$ cat src/rtl/fact_pkg.sv
// Shared definitions for the memory-mapped factorial accelerator:
// FSM encoding, register offsets and Status bit positions.
package fact_pkg;

    localparam logic [1:0] IDLE = 2'd0;
    localparam logic [1:0] LOAD = 2'd1;
    localparam logic [1:0] MULT = 2'd2;
    localparam logic [1:0] DONE = 2'd3;

    typedef enum logic [1:0] {
        S_IDLE = IDLE,
        S_LOAD = LOAD,
        S_MULT = MULT,
        S_DONE = DONE
    } fact_state_e;

    localparam logic [1:0] ADDR_N      = 2'd0;
    localparam logic [1:0] ADDR_GO     = 2'd1;
    localparam logic [1:0] ADDR_STATUS = 2'd2;
    localparam logic [1:0] ADDR_RESULT = 2'd3;

    localparam int STAT_DONE = 0;
    localparam int STAT_ERR  = 1;
    localparam int STAT_BUSY = 2;

endpackage

$ cat src/rtl/fact_accel_ctrl_dp.sv
// Factorial datapath: running product, down-counter and result register,
// stepped one multiply per cycle by the control FSM.
module fact_dp #(
    parameter int N_WIDTH    = 4,
    parameter int DATA_WIDTH = 32
) (
    input  logic                  clk,
    input  logic                  rst,
    input  logic                  load_en,
    input  logic                  mult_en,
    input  logic                  res_en,
    input  logic                  res_clr,
    input  logic [N_WIDTH-1:0]    n,
    output logic                  cnt_gt1,
    output logic [DATA_WIDTH-1:0] result
);

    logic [DATA_WIDTH-1:0] prod_q, prod_d;
    logic [N_WIDTH-1:0]    cnt_q, cnt_d;
    logic [DATA_WIDTH-1:0] result_q, result_d;

    always_comb begin
        prod_d   = prod_q;
        cnt_d    = cnt_q;
        result_d = result_q;
        if (load_en) begin
            prod_d = DATA_WIDTH'(1);
            cnt_d  = n;
        end else if (mult_en) begin
            // Product is kept to DATA_WIDTH bits; overflow cannot occur for N <= MAX_N.
            prod_d = prod_q * {{(DATA_WIDTH-N_WIDTH){1'b0}}, cnt_q};
            cnt_d  = cnt_q - N_WIDTH'(1);
        end
        if (res_clr) begin
            result_d = '0;
        end else if (res_en) begin
            result_d = prod_q;
        end
    end

    always_ff @(posedge clk or negedge rst) begin
        if (!rst) begin
            prod_q   <= '0;
            cnt_q    <= '0;
            result_q <= '0;
        end else begin
            prod_q   <= prod_d;
            cnt_q    <= cnt_d;
            result_q <= result_d;
        end
    end

    assign cnt_gt1 = (cnt_q > N_WIDTH'(1));
    assign result  = result_q;

endmodule

$ cat src/rtl/fact_accel_ctrl.sv
// Bus-facing factorial accelerator: N/Go/Status/Result registers, control FSM
// and read mux; the arithmetic lives in fact_dp.
module fact_accel_ctrl
    import fact_pkg::*;
#(
    parameter int N_WIDTH    = 4,
    parameter int DATA_WIDTH = 32,
    parameter int MAX_N      = 12
) (
    input  logic                  clk,
    input  logic                  rst,
    input  logic                  we,
    input  logic [1:0]            addr,
    input  logic [DATA_WIDTH-1:0] wd,
    output logic [DATA_WIDTH-1:0] rd,
    output logic                  busy,
    output logic                  done
);

    fact_state_e          state_q, state_d;
    logic [N_WIDTH-1:0]   n_q, n_d;
    logic                 go_q, go_d;
    logic                 done_q, done_d;
    logic                 err_q, err_d;
    logic                 load_en, mult_en, res_en, res_clr, cnt_gt1;
    logic                 busy_w;
    logic [DATA_WIDTH-1:0] result;
    logic                 unused_wd;

    assign busy_w    = (state_q == S_LOAD) || (state_q == S_MULT);
    assign unused_wd = ^wd[DATA_WIDTH-1:N_WIDTH];

    always_comb begin
        state_d = state_q;
        n_d     = n_q;
        go_d    = go_q;
        done_d  = done_q;
        err_d   = err_q;
        load_en = 1'b0;
        mult_en = 1'b0;
        res_en  = 1'b0;
        res_clr = 1'b0;

        // Bus writes are only accepted from IDLE or DONE.
        if (we && !busy_w) begin
            if (addr == ADDR_N) begin
                n_d = wd[N_WIDTH-1:0];
            end else if (addr == ADDR_GO) begin
                if (wd[0]) begin
                    go_d    = 1'b1;
                    done_d  = 1'b0;
                    err_d   = 1'b0;
                    state_d = S_LOAD;
                end else begin
                    go_d = 1'b0;
                end
            end
        end

        case (state_q)
            S_LOAD: begin
                if (n_q > N_WIDTH'(MAX_N)) begin
                    res_clr = 1'b1;
                    err_d   = 1'b1;
                    done_d  = 1'b1;
                    state_d = S_DONE;
                end else begin
                    load_en = 1'b1;
                    state_d = S_MULT;
                end
            end
            S_MULT: begin
                if (cnt_gt1) begin
                    mult_en = 1'b1;
                end else begin
                    res_en  = 1'b1;
                    done_d  = 1'b1;
                    go_d    = 1'b0;
                    state_d = S_DONE;
                end
            end
            default: ;
        endcase
    end

    always_ff @(posedge clk or negedge rst) begin
        if (!rst) begin
            state_q <= S_IDLE;
            n_q     <= '0;
            go_q    <= 1'b0;
            done_q  <= 1'b0;
            err_q   <= 1'b0;
        end else begin
            state_q <= state_d;
            n_q     <= n_d;
            go_q    <= go_d;
            done_q  <= done_d;
            err_q   <= err_d;
        end
    end

    fact_dp #(
        .N_WIDTH   (N_WIDTH),
        .DATA_WIDTH(DATA_WIDTH)
    ) u_dp (
        .clk    (clk),
        .rst    (rst),
        .load_en(load_en),
        .mult_en(mult_en),
        .res_en (res_en),
        .res_clr(res_clr),
        .n      (n_q),
        .cnt_gt1(cnt_gt1),
        .result (result)
    );

    always_comb begin
        rd = '0;
        case (addr)
            ADDR_N:      rd = {{(DATA_WIDTH-N_WIDTH){1'b0}}, n_q};
            ADDR_GO:     rd = {{(DATA_WIDTH-1){1'b0}}, go_q};
            ADDR_STATUS: begin
                rd[STAT_BUSY] = busy_w;
                rd[STAT_ERR]  = err_q;
                rd[STAT_DONE] = done_q;
            end
            default:     rd = result;
        endcase
    end

    assign busy = busy_w;
    assign done = done_q;

endmodule

$ cat config.mk
export PLATFORM = asap7
export DESIGN_NAME = fact_accel_ctrl
export DESIGN_NICKNAME = d
export VERILOG_FILES = /design/src/rtl/fact_pkg.sv /design/src/rtl/fact_accel_ctrl_dp.sv /design/src/rtl/fact_accel_ctrl.sv
export SDC_FILE = /design/constraint.sdc
export NUM_CORES = 1
export LEC_CHECK = 0
export BUFFER_PORTS_ARGS = -buffer_cell BUFx2_ASAP7_75t_R
export CORE_MARGIN = 1
export CORE_UTILIZATION = 45
export CORNER = TC
export DETAILED_ROUTE_END_ITERATION = 16
export MAX_ROUTING_LAYER = M5
export PLACE_DENSITY = 0.75
export SYNTH_ARGS = -nofsm -noshare
export SYNTH_HDL_FRONTEND = slang
export SYNTH_SLANG_ARGS = --single-unit
export TNS_END_PERCENT = 10
$ cat constraint.sdc
# times in ps, capacitances in fF
create_clock -name clk -period 780 [get_ports clk]
set_clock_uncertainty 15 [all_clocks]
set_input_delay 156 -clock clk [delete_from_list [all_inputs] [get_ports clk]]
set_output_delay 156 -clock clk [all_outputs]
set_load 3 [all_outputs]
==> out/metrics.yaml, run 1 <==
status: "completed"
syn_area_um2: 111
cp_num_buf_inv: 2
final_util_pct: 49.4
grt.busiest_layer: "M2"
ys.flop_type: "DFFASRHQNx1"
fin_crit_sh_pct: 91.4
n_antenna_cell: 0
powerDensity_nw_per_um2: 5470
cts-hold-fix-buffers: 0
cts_resized: 0
dp_slack_ps: 83.9
htree_levels: 3
yosys-top-cells-area: "DFFASRHQNx1 26%, NOR2x1 11%, FAx1 10%"
grt_usage_pct: 9.73
drive_above_1_share_pct: 35.0
m4WireLength_um: 117
setup_viol: 0
area_delta_synth_final_pct: 7.23
clk_latency_ps: 68
synth_top_cell_area_share_pct: 26.4
synthArstFlopShare_pct: 100
synth_cell_types: 37
ios: 71
crit_arrival_ps: 743
cts_tree: "done"
netlist_instances: 859
combPwrFrac_pct: 53.4
routed_wl_um: 1870
grt_max_degree: 46
grt_use_m2_pct: 17.9
wl_m2_um: 734
portBuffers: 42
via_per_inst: 6.75
clkPwrFrac_pct: 12.2
finalHoldViolations: 0
num_vias: 7092
start_kind: "register"
numCtsBuffers: 9
drt_first_pass_iters: 3
p_sw_share_pct: 46.9
critPathKind: "register to register"
use_m4_pct: 1.14
wire_per_inst_um: 1.78
drt-initial-drc-count: 118
intPower_w: 0.000345
ys_seq_area_share_pct: 26.4
path_delay_family: "adder cells"
drc_errors: 0
ys_warn_count: 1
seq_power_share_pct: 34.5
worst_pin_slew_ps: 239
max-slew-margin-rel_pct: 25.4
die_area_um2: 313
cts.sinks: 77
ys_ff_latch: 77
peakVddDrop_mv: 3.30
die_x_um: 17.7
setup_slack_ps: 67.1
grt_overflow: 0
crit_top_cell: "MAJx2"
path_cells: "BUFx3, NOR2x1, FAx1, INVx1, FAx1, OR2x2, MAJx2, OA21x2, MAJx2, MAJx2, OAI21x1, AO31x2, XNOR2x2, OAI22x1"
fmax_ghz: 1.40
hold_path_class: "register to register"
yosysTopAreaCell: "DFFASRHQNx1"
fin_tns_setup_ps: 0
wl_m3_um: 986
rsz0062_at_grt: "false"
cp-end-kind: "register"
gp_congestion: 0.613
syn_avg_cell_area_um2: 0.129
place.detailed.hpwl_um: 1440
start_util_pct: 46.1
cap_viol_max_count: 0
crit_slowest_cell: "FAx1"
cpPeakStageDelay_ps: 126
grt_pass1_wl_um: 3200
cts.clk_slew.worst_paths_ps: 31
nNetsFinal: 1023
switching_power_w: 0.000305
cts_setup_buffers: 0
grt_pass1_vias: 6629
die_h_um: 17.7
core_area_um2: 240
r2r_setup_slack_ps: 67
clockBufferDepth: 2
cts_root_buf: "BUFx4"
crit_fanout: 16
power_leakage_nw: 97.9
grt_use_m3_pct: 15.6
fin_crit_ps: 713
ant_nets: 0
fp-row-count: 57
worst_ep_required_time_ps: 810
slew_viol_final: 0
==> synthesized netlist by cell type, types with 2 or more instances <==
library cell / n
MAJx2: 37
AO221x1: 2
XOR2x2: 43
NAND2x1: 66
OR5x1: 2
OAI22x1: 32
OR2x2: 47
NAND3x1: 3
OAI21x1: 5
BUFx2: 67
AO21x1: 12
AND3x1: 7
AND2x2: 14
DFFASRHQNx1: 77
NOR2x1: 144
OR4x1: 3
AO22x1: 2
AND4x1: 4
INVx1: 101
OA22x2: 3
FAx1: 55
OA21x2: 41
OR3x1: 14
OA211x2: 39
XNOR2x2: 26
BUFx3: 2
==> stage by stage <==
stage / area (µm²) / cells / total power (W) / hold slack (ps)
global route: 119 / 1050 / 0.000676 / 43.3
floorplan: 114 / 935 / 0.000543 / 38.8
detailed placement: 116 / 1034 / 0.000574 / 41.6
finish: 119 / 1050 / 0.000650 / 41.5
CTS: 119 / 1050 / 0.000652 / 40.4
global placement: 116 / 1034 / 0.000571 / 40.7
==> flip-flops by register name, summed over array words and instances, names as in the netlist <==
| register | count |
|---|---|
| n_q | 4 |
| state_q | 2 |
| done | 1 |
| u_dp.cnt_q | 4 |
| go_q | 1 |
| u_dp.result | 32 |
| u_dp.prod_q | 32 |
| err_q | 1 |
==> power by group through the flow <==
stage | sequential, W | clock [W] | combinational, W
CTS | 0.000224 | 0.0000800 | 0.000348
finish | 0.000224 | 0.0000791 | 0.000347
floorplan | 0.000195 | 0 | 0.000349
detailed placement | 0.000228 | 0 | 0.000347
global route | 0.000228 | 0.0000841 | 0.000364
global placement | 0.000227 | 0 | 0.000344
==> final cells by class <==
type,count,area (µm²)
Clock buffer,9,0.919
Clock inverter,7,1.56
Fill cell,1228,121
Inverter,101,4.42
Multi-Input combinational cell,609,71.6
Sequential cell,77,29.2
Tap cell,114,3.32
Tie cell,77,3.37
Timing Repair Buffer,56,4.34
==> per-layer routing <==
metal	vias to the layer above	share of wire [%]
M3	277	53
M6	0	0
M2	4102	39
M1	2675	-
M4	38	6.3
M5	0	1.7
M7	-	0
==> worst paths after layout <==
check | cells past startpoint | start | to
min in group asynchronous | 1 | rst | u_dp.prod_q[18]$_DFFE_PN0P_
max | 14 | u_dp.cnt_q[1]$_DFFE_PN0P_ | u_dp.prod_q[29]$_DFFE_PN0P_
min reg2reg | 1 | err_q$_DFF_PN0_ | err_q$_DFF_PN0_
min | 1 | err_q$_DFF_PN0_ | err_q$_DFF_PN0_
max in group asynchronous | 2 | rst | u_dp.prod_q[1]$_DFFE_PN0P_
max reg2reg | 14 | u_dp.cnt_q[1]$_DFFE_PN0P_ | u_dp.prod_q[29]$_DFFE_PN0P_
==> cell usage in the layout (no fill, tap or decap), drive strengths merged, types with 2 or more instances in the layout <==
master / n
OR4: 3
OA22: 3
XNOR2: 27
OAI22: 32
OR2: 47
FA: 55
OR5: 2
DFFASRHQN: 77
INV: 104
AO21: 13
AO22: 2
NAND3: 3
AND4: 4
OA211: 39
NOR2: 144
OAI21: 5
AO221: 2
AND2: 14
CKINVDC: 4
XOR2: 44
NAND2: 66
BUF: 65
MAJ: 37
OA21: 41
AND3: 7
OR3: 14
TIEHI: 77
==> logic make-up after synthesis <==
kind of cell / count (synthesis) / share of synthesized area, %
xor gates and xnor gates: 71 / 10.3
and+or+nand+nor: 304 / 24.4
buffers and inverters: 172 / 8.93
adders and majority gates: 92 / 14.5
DFF: 77 / 26.4
AOI/OAI and AO/OA: 142 / 15.5
other: 1 / 0.0395
(Power assumes the default switching activity.)
==> inputs of run 2 (changes only) <==
--- a/config.mk
+++ b/config.mk
@@ -5,14 +5,18 @@
 export SDC_FILE = /design/constraint.sdc
 export NUM_CORES = 1
 export LEC_CHECK = 0
+export ABC_AREA = 1
 export BUFFER_PORTS_ARGS = -buffer_cell BUFx2_ASAP7_75t_R
 export CORE_MARGIN = 1
 export CORE_UTILIZATION = 45
 export CORNER = TC
+export CTS_BUF_LIST = BUFx4_ASAP7_75t_R BUFx8_ASAP7_75t_R BUFx16f_ASAP7_75t_R
 export DETAILED_ROUTE_END_ITERATION = 16
 export MAX_ROUTING_LAYER = M5
 export PLACE_DENSITY = 0.75
 export SYNTH_ARGS = -nofsm -noshare
 export SYNTH_HDL_FRONTEND = slang
+export SYNTH_HIERARCHICAL = 1
+export SYNTH_MINIMUM_KEEP_SIZE = 0
 export SYNTH_SLANG_ARGS = --single-unit
 export TNS_END_PERCENT = 10
==> out/metrics.yaml, run 2 <==
p_sw_share_pct: 53.7
yosys-top-cells-area: "DFFASRHQNx1 25%, NOR2x1 11%, FAx1 9.6%"
status: "completed"
routed_wl_um: 2270
num_vias: 8169
intPower_w: 0.000360
fmax_ghz: 1.49
ant_nets: 0
htree_levels: 3
ys_warn_count: 33
hold_path_class: "register to register"
hp-start: "u_dp/result[27]$_DFFE_PN0P_"
area_delta_synth_final_pct: 6.74
switching_power_w: 0.000418
cts_tree: "done"
critPathKind: "register to register"
timing.hold.ws_ps: 40.2
grt_usage_pct: 11.2
worst_pin_slew_ps: 231
drt_first_pass_iters: 3
cp-end-kind: "register"
die_h_um: 18.1
drive_above_1_share_pct: 20.3
cts_setup_buffers: 0
seq_power_share_pct: 28.2
cts-hold-fix-buffers: 0
ys_ff_latch: 77
ys_seq_area_share_pct: 24.9
gp_congestion: 0.621
start_kind: "register"
start_util_pct: 45.7
numCtsBuffers: 9
core_area_um2: 256
synth_top_cell_area_share_pct: 24.9
wire_per_inst_um: 1.90
ys.flop_type: "DFFASRHQNx1"
nNetsFinal: 1162
die_area_um2: 329
drt-initial-drc-count: 117
max-slew-margin-rel_pct: 27.8
clk_latency_ps: 66
synthArstFlopShare_pct: 100
setup_viol: 0
netlist_instances: 991
fp-row-count: 59
place.detailed.hpwl_um: 1790
cts_root_buf: "BUFx4"
cts_resized: 0
syn_area_um2: 117
portBuffers: 42
fin_tns_setup_ps: 0
reg2reg_from: "u_dp/cnt_q[3]$_DFFE_PN0P_"
cts.clk_slew.worst_paths_ps: 27
die_x_um: 18.1
cap_viol_max_count: 0
grt_max_degree: 60
n_antenna_cell: 0
crit_fanout: 12
drc_errors: 0
powerDensity_nw_per_um2: 6230
cts.sinks: 77
clkPwrFrac_pct: 9.7
power_leakage_nw: 103
ios: 71
final_cell_mix: "172 x INVx1, 145 x NOR2x1, 84 x OAI21x1"
via_per_inst: 6.85
ys_top_cells_by_count: "172 x INVx1, 145 x NOR2x1, 84 x OAI21x1"
slew_viol_final: 0
grt_pass1_wl_um: 3710
peakVddDrop_mv: 3.51
grt_pass1_vias: 7652
fin_crit_ps: 671
clockBufferDepth: 2
synth_cell_types: 34
finalHoldViolations: 0
fillers: 1375
setup_slack_ps: 109
combPwrFrac_pct: 62.1
final_common_cell: "INVx1"
crit_arrival_ps: 703
final_util_pct: 48.7
fin_crit_sh_pct: 86.0
worst_ep_required_time_ps: 812
synth.most_common_cell: "INVx1"
dp_slack_ps: 113
crit_start: "u_dp/cnt_q[3]$_DFFE_PN0P_"
grt_overflow: 0
yosysTopAreaCell: "DFFASRHQNx1"
rsz0062_at_grt: "false"
syn_avg_cell_area_um2: 0.118
[run 2: cell types whose count changed in the layout (fill, tap and decap cells not counted), moves of 22 or more]
| cell | previous run | this run |
|---|---|---|
| AND2x2 | 14 | 59 |
| AND3x1 | 7 | 39 |
| AO21x1 | 12 | 41 |
| AOI21x1 | 0 | 33 |
| INVx1 | 101 | 172 |
| MAJx2 | 37 | 1 |
| OA211x2 | 39 | 0 |
| OAI21x1 | 5 | 84 |
| OAI22x1 | 32 | 10 |
| OR2x2 | 47 | 10 |
| OR3x1 | 14 | 45 |
[run 2: final cells by class]
type / instances / area (µm²) / area share, %
tie: 77 / 3.37 / 2.70
tap: 118 / 3.44 / 2.75
clock buffer: 11 / 1.20 / 0.957
sequential: 77 / 29.2 / 23.4
clock inverter: 5 / 0.423 / 0.338
multi-input combinational: 681 / 76.0 / 60.8
timing repair buffer: 49 / 3.67 / 2.94
inverter: 175 / 7.70 / 6.16
[run 2: final timing paths]
kind | end | slack (ps) | depth (start not counted)
setup / recovery | u_dp/prod_q[26]$_DFFE_PN0P_ | 109 | 15
hold / removal | u_dp/result[27]$_DFFE_PN0P_ | 40 | 1
setup reg to reg | u_dp/prod_q[26]$_DFFE_PN0P_ | 109 | 15
hold reg to reg | u_dp/result[27]$_DFFE_PN0P_ | 40 | 1
max in group asynchronous | u_dp/prod_q[6]$_DFFE_PN0P_ | 533 | 2
min in group asynchronous | u_dp/result[21]$_DFFE_PN0P_ | 82 | 1
[run 2: power by group through the flow]
stage / combinational (W) / sequential [W] / clock [W]
global placement: 0.000476 / 0.000221 / 0
CTS: 0.000482 / 0.000219 / 0.0000754
global route: 0.000505 / 0.000223 / 0.0000794
detailed placement: 0.000481 / 0.000222 / 0
finish: 0.000483 / 0.000220 / 0.0000756
floorplan: 0.000472 / 0.000185 / 0
[run 2: per-layer routing]
metal	GRT usage, %	wire length, µm
M3	17.5	1130
M7	-	0
M2	21.3	887
M6	-	0
M5	1.20	24
M4	2.14	227
[run 2: worst max-delay path, cell delays in order, from the launching register on]
cell and delay [ps]:
DFFASRHQNx1 118, NOR2x1 33, XOR2x2 42, XOR2x2 29, FAx1 127, FAx1 54
INVx1 27, OR3x1 35, NAND2x1 20, AND3x1 35, INVx1 12, NAND2x1 19
NAND3x1 13, NAND2x1 17, XNOR2x2 38, OAI21x1 12
[run 2: stage by stage]
stage               cells  area [µm²]  power, W
floorplan            1066         120  0.000657
global placement     1177         123  0.000697
detailed placement   1177         123  0.000703
CTS                  1193         125  0.000776
global route         1193         125  0.000807
finish               1193         125  0.000778
[run 2: cell families after synthesis]
group	Yosys count	share of synthesized area (%)
other	2	0.0747
DFF	77	24.9
xor gates and xnor gates	50	6.85
and+or+nand+nor	368	28.5
adders and majority gates	56	9.70
AOI/OAI and AO/OA	207	19.8
buffers and inverters	231	10.1
==> inputs of run 3 (changes only) <==
--- a/config.mk
+++ b/config.mk
@@ -13,7 +13,7 @@
 export CTS_BUF_LIST = BUFx4_ASAP7_75t_R BUFx8_ASAP7_75t_R BUFx16f_ASAP7_75t_R
 export DETAILED_ROUTE_END_ITERATION = 16
 export MAX_ROUTING_LAYER = M5
-export PLACE_DENSITY = 0.75
+export PLACE_DENSITY = 0.77
 export SYNTH_ARGS = -nofsm -noshare
 export SYNTH_HDL_FRONTEND = slang
 export SYNTH_HIERARCHICAL = 1
==> constraint.sdc (replaced) <==
# times in ps, capacitances in fF
create_clock -name clk -period 580 [get_ports clk]
set_clock_uncertainty 15 [all_clocks]
set_input_delay 116 -clock clk [delete_from_list [all_inputs] [get_ports clk]]
set_output_delay 116 -clock clk [all_outputs]
set_load 3 [all_outputs]
==> out/metrics.yaml, run 3 (synthesis gave the netlist of run 2 again) <==
critPathCapture: "u_dp/prod_q[26]$_DFFE_PN0P_"
grt_pass1_wl_um: 3740
cpPeakStageDelay_ps: 69
crit_arrival_ps: 594
clkPwrFrac_pct: 9.1
rsz0062_at_grt: "true"
htree_levels: 3
area_delta_synth_final_pct: 9.35
start_util_pct: 45.7
path_cells: "BUFx3, BUFx12f, OR2x2, FAx1, FAx1, BUFx3, XOR2x2, NAND2x1, INVx1, AND2x2, INVx1, OAI21x1, AOI21x1, NAND2x1, XNOR2x2, OAI21x1"
path_delay_family: "adder cells"
max-slew-margin-rel_pct: 29.8
grt_pass1_vias: 7797
routed_wl_um: 2310
numCtsBuffers: 9
final_common_cell: "INVx1"
cp-end-kind: "register"
hold_path_class: "register to register"
cts_tree: "done"
core_area_um2: 256
die_area_um2: 329
num_vias: 8335
cap_viol_max_count: 0
reg2reg_from: "u_dp/cnt_q[3]$_DFFE_PN0P_"
fmax_ghz: 1.77
r2r_setup_slack_ps: 16
drt_first_pass_iters: 4
worst_ep_required_time_ps: 611
seq_power_share_pct: 26.0
wire_per_inst_um: 1.89
fp-row-count: 59
portBuffers: 42
critPathKind: "register to register"
worst_pin_slew_ps: 225
cts.sinks: 77
cts_root_buf: "BUFx4"
powerDensity_nw_per_um2: 8580
via_per_inst: 6.81
fin_tns_setup_ps: 0
fin_crit_ps: 564
switching_power_w: 0.000574
ios: 71
worst_r2r_endpoint: "u_dp/prod_q[26]$_DFFE_PN0P_"
slew_viol_final: 0
cts-hold-fix-buffers: 0
drt-initial-drc-count: 183
clockBufferDepth: 2
nNetsFinal: 1193
r2r_cells: 16
setup_viol: 0
ant_nets: 0
combPwrFrac_pct: 64.9
fin_crit_sh_pct: 97.2
intPower_w: 0.000525
p_sw_share_pct: 52.2
crit_slowest_cell: "FAx1"
finalHoldViolations: 0
peakVddDrop_mv: 5.32
start_kind: "register"
crit_start: "u_dp/cnt_q[3]$_DFFE_PN0P_"
cp_num_buf_inv: 5
place.detailed.hpwl_um: 1790
drive_above_1_share_pct: 22.7
drc_errors: 0
die_h_um: 18.1
gp_congestion: 0.615
cts.clk_slew.worst_paths_ps: 27
grt_usage_pct: 11.4
place_inst: 1192
cp.depth: 16
n_antenna_cell: 0
final_cell_mix: "170 x INVx1, 145 x NOR2x1, 84 x OAI21x1"
final_util_pct: 49.9
grt_max_degree: 78
power_leakage_nw: 109
crit_fanout: 23
die_x_um: 18.1
clk_latency_ps: 66
finalNonFillerCells: 1224
grt_overflow: 0
status: "completed"
## run 3: cell types whose count changed in the layout (fill, tap and decap cells not counted)
cell	previous run	this run
BUFx3	7	34
INVx1	172	170
INVx5	1	3
BUFx10	0	1
BUFx12f	0	1
BUFx4	10	11
BUFx4f	0	1
BUFx6f	0	1
BUFx8	1	0
INVx2	5	6
INVx3	0	1
INVx4	1	0
INVx6	1	0
## run 3: per-stage QoR
stage	cell area [µm²]	worst slack (ps)	power (W)	hold slack [ps]
after detailed placement	125	-16.0	0.000967	41.8
after floorplan	120	1.47	0.000883	39.8
after global routing	128	-7.12	0.00114	42.2
after CTS	127	8.29	0.00107	40.7
after global placement	125	-15.2	0.000959	41.4
final	128	16.4	0.00110	40.2
## run 3: what timing repair did
action / 4_1_cts / 5_1_grt
pin swaps: 5 / 9
gates cloned: 0 / 0
resized for setup: 1 / 5
endpoints found under the setup margin: 9 / 11
setup buffers: 3 / 13
## run 3: how the worst min path moves through the flow
stage                                 from                           to  slack (ps)  cells after the start
2_1_floorplan   u_dp/result[0]$_DFFE_PN0P_   u_dp/result[0]$_DFFE_PN0P_          40                      1
3_3_place_gp    u_dp/result[0]$_DFFE_PN0P_   u_dp/result[0]$_DFFE_PN0P_          41                      1
4_1_cts         u_dp/result[0]$_DFFE_PN0P_   u_dp/result[0]$_DFFE_PN0P_          41                      1
6_report       u_dp/result[29]$_DFFE_PN0P_  u_dp/result[29]$_DFFE_PN0P_          40                      1
3_5_place_dp    u_dp/result[0]$_DFFE_PN0P_   u_dp/result[0]$_DFFE_PN0P_          42                      1
5_1_grt         u_dp/result[1]$_DFFE_PN0P_   u_dp/result[1]$_DFFE_PN0P_          42                      1
## run 3: worst register-to-register path, stage delays in order, from the launching register on
cell	delay [ps]
DFFASRHQNx1	67
BUFx3	30
BUFx12f	25
OR2x2	38
FAx1	66
FAx1	69
BUFx3	28
XOR2x2	40
NAND2x1	16
INVx1	16
AND2x2	23
INVx1	15
OAI21x1	17
AOI21x1	12
NAND2x1	18
XNOR2x2	38
OAI21x1	12
## run 3: power groups by stage
stage	Sequential, W	Combinational, W	Clock (W)
finish	0.000285	0.000713	0.000100
global route	0.000289	0.000747	0.000105
CTS	0.000285	0.000687	0.0000999
detailed placement	0.000289	0.000678	0
global placement	0.000288	0.000671	0
floorplan	0.000248	0.000635	0
## run 3: cell type report
| cell class | count | area (µm²) |
|---|---|---|
| multi-input cells | 681 | 76.0 |
| flip-flops and latches | 77 | 29.2 |
| clock inverters | 5 | 0.437 |
| tie cells | 77 | 3.37 |
| inverters | 175 | 7.73 |
| well taps | 118 | 3.44 |
| clock buffers | 11 | 1.12 |
| repair buffers | 80 | 6.77 |
| fillers | 1377 | 128 |
## run 3: per-layer routing
metal  vias up  global-route usage [%]  wire length, µm
M6           0                       -                0
M7           -                       -                0
M5           0                    1.18               24
M1        3122                       -                -
M3         559                    18.0             1150
M2        4626                    21.4              841
M4          28                    2.00              288
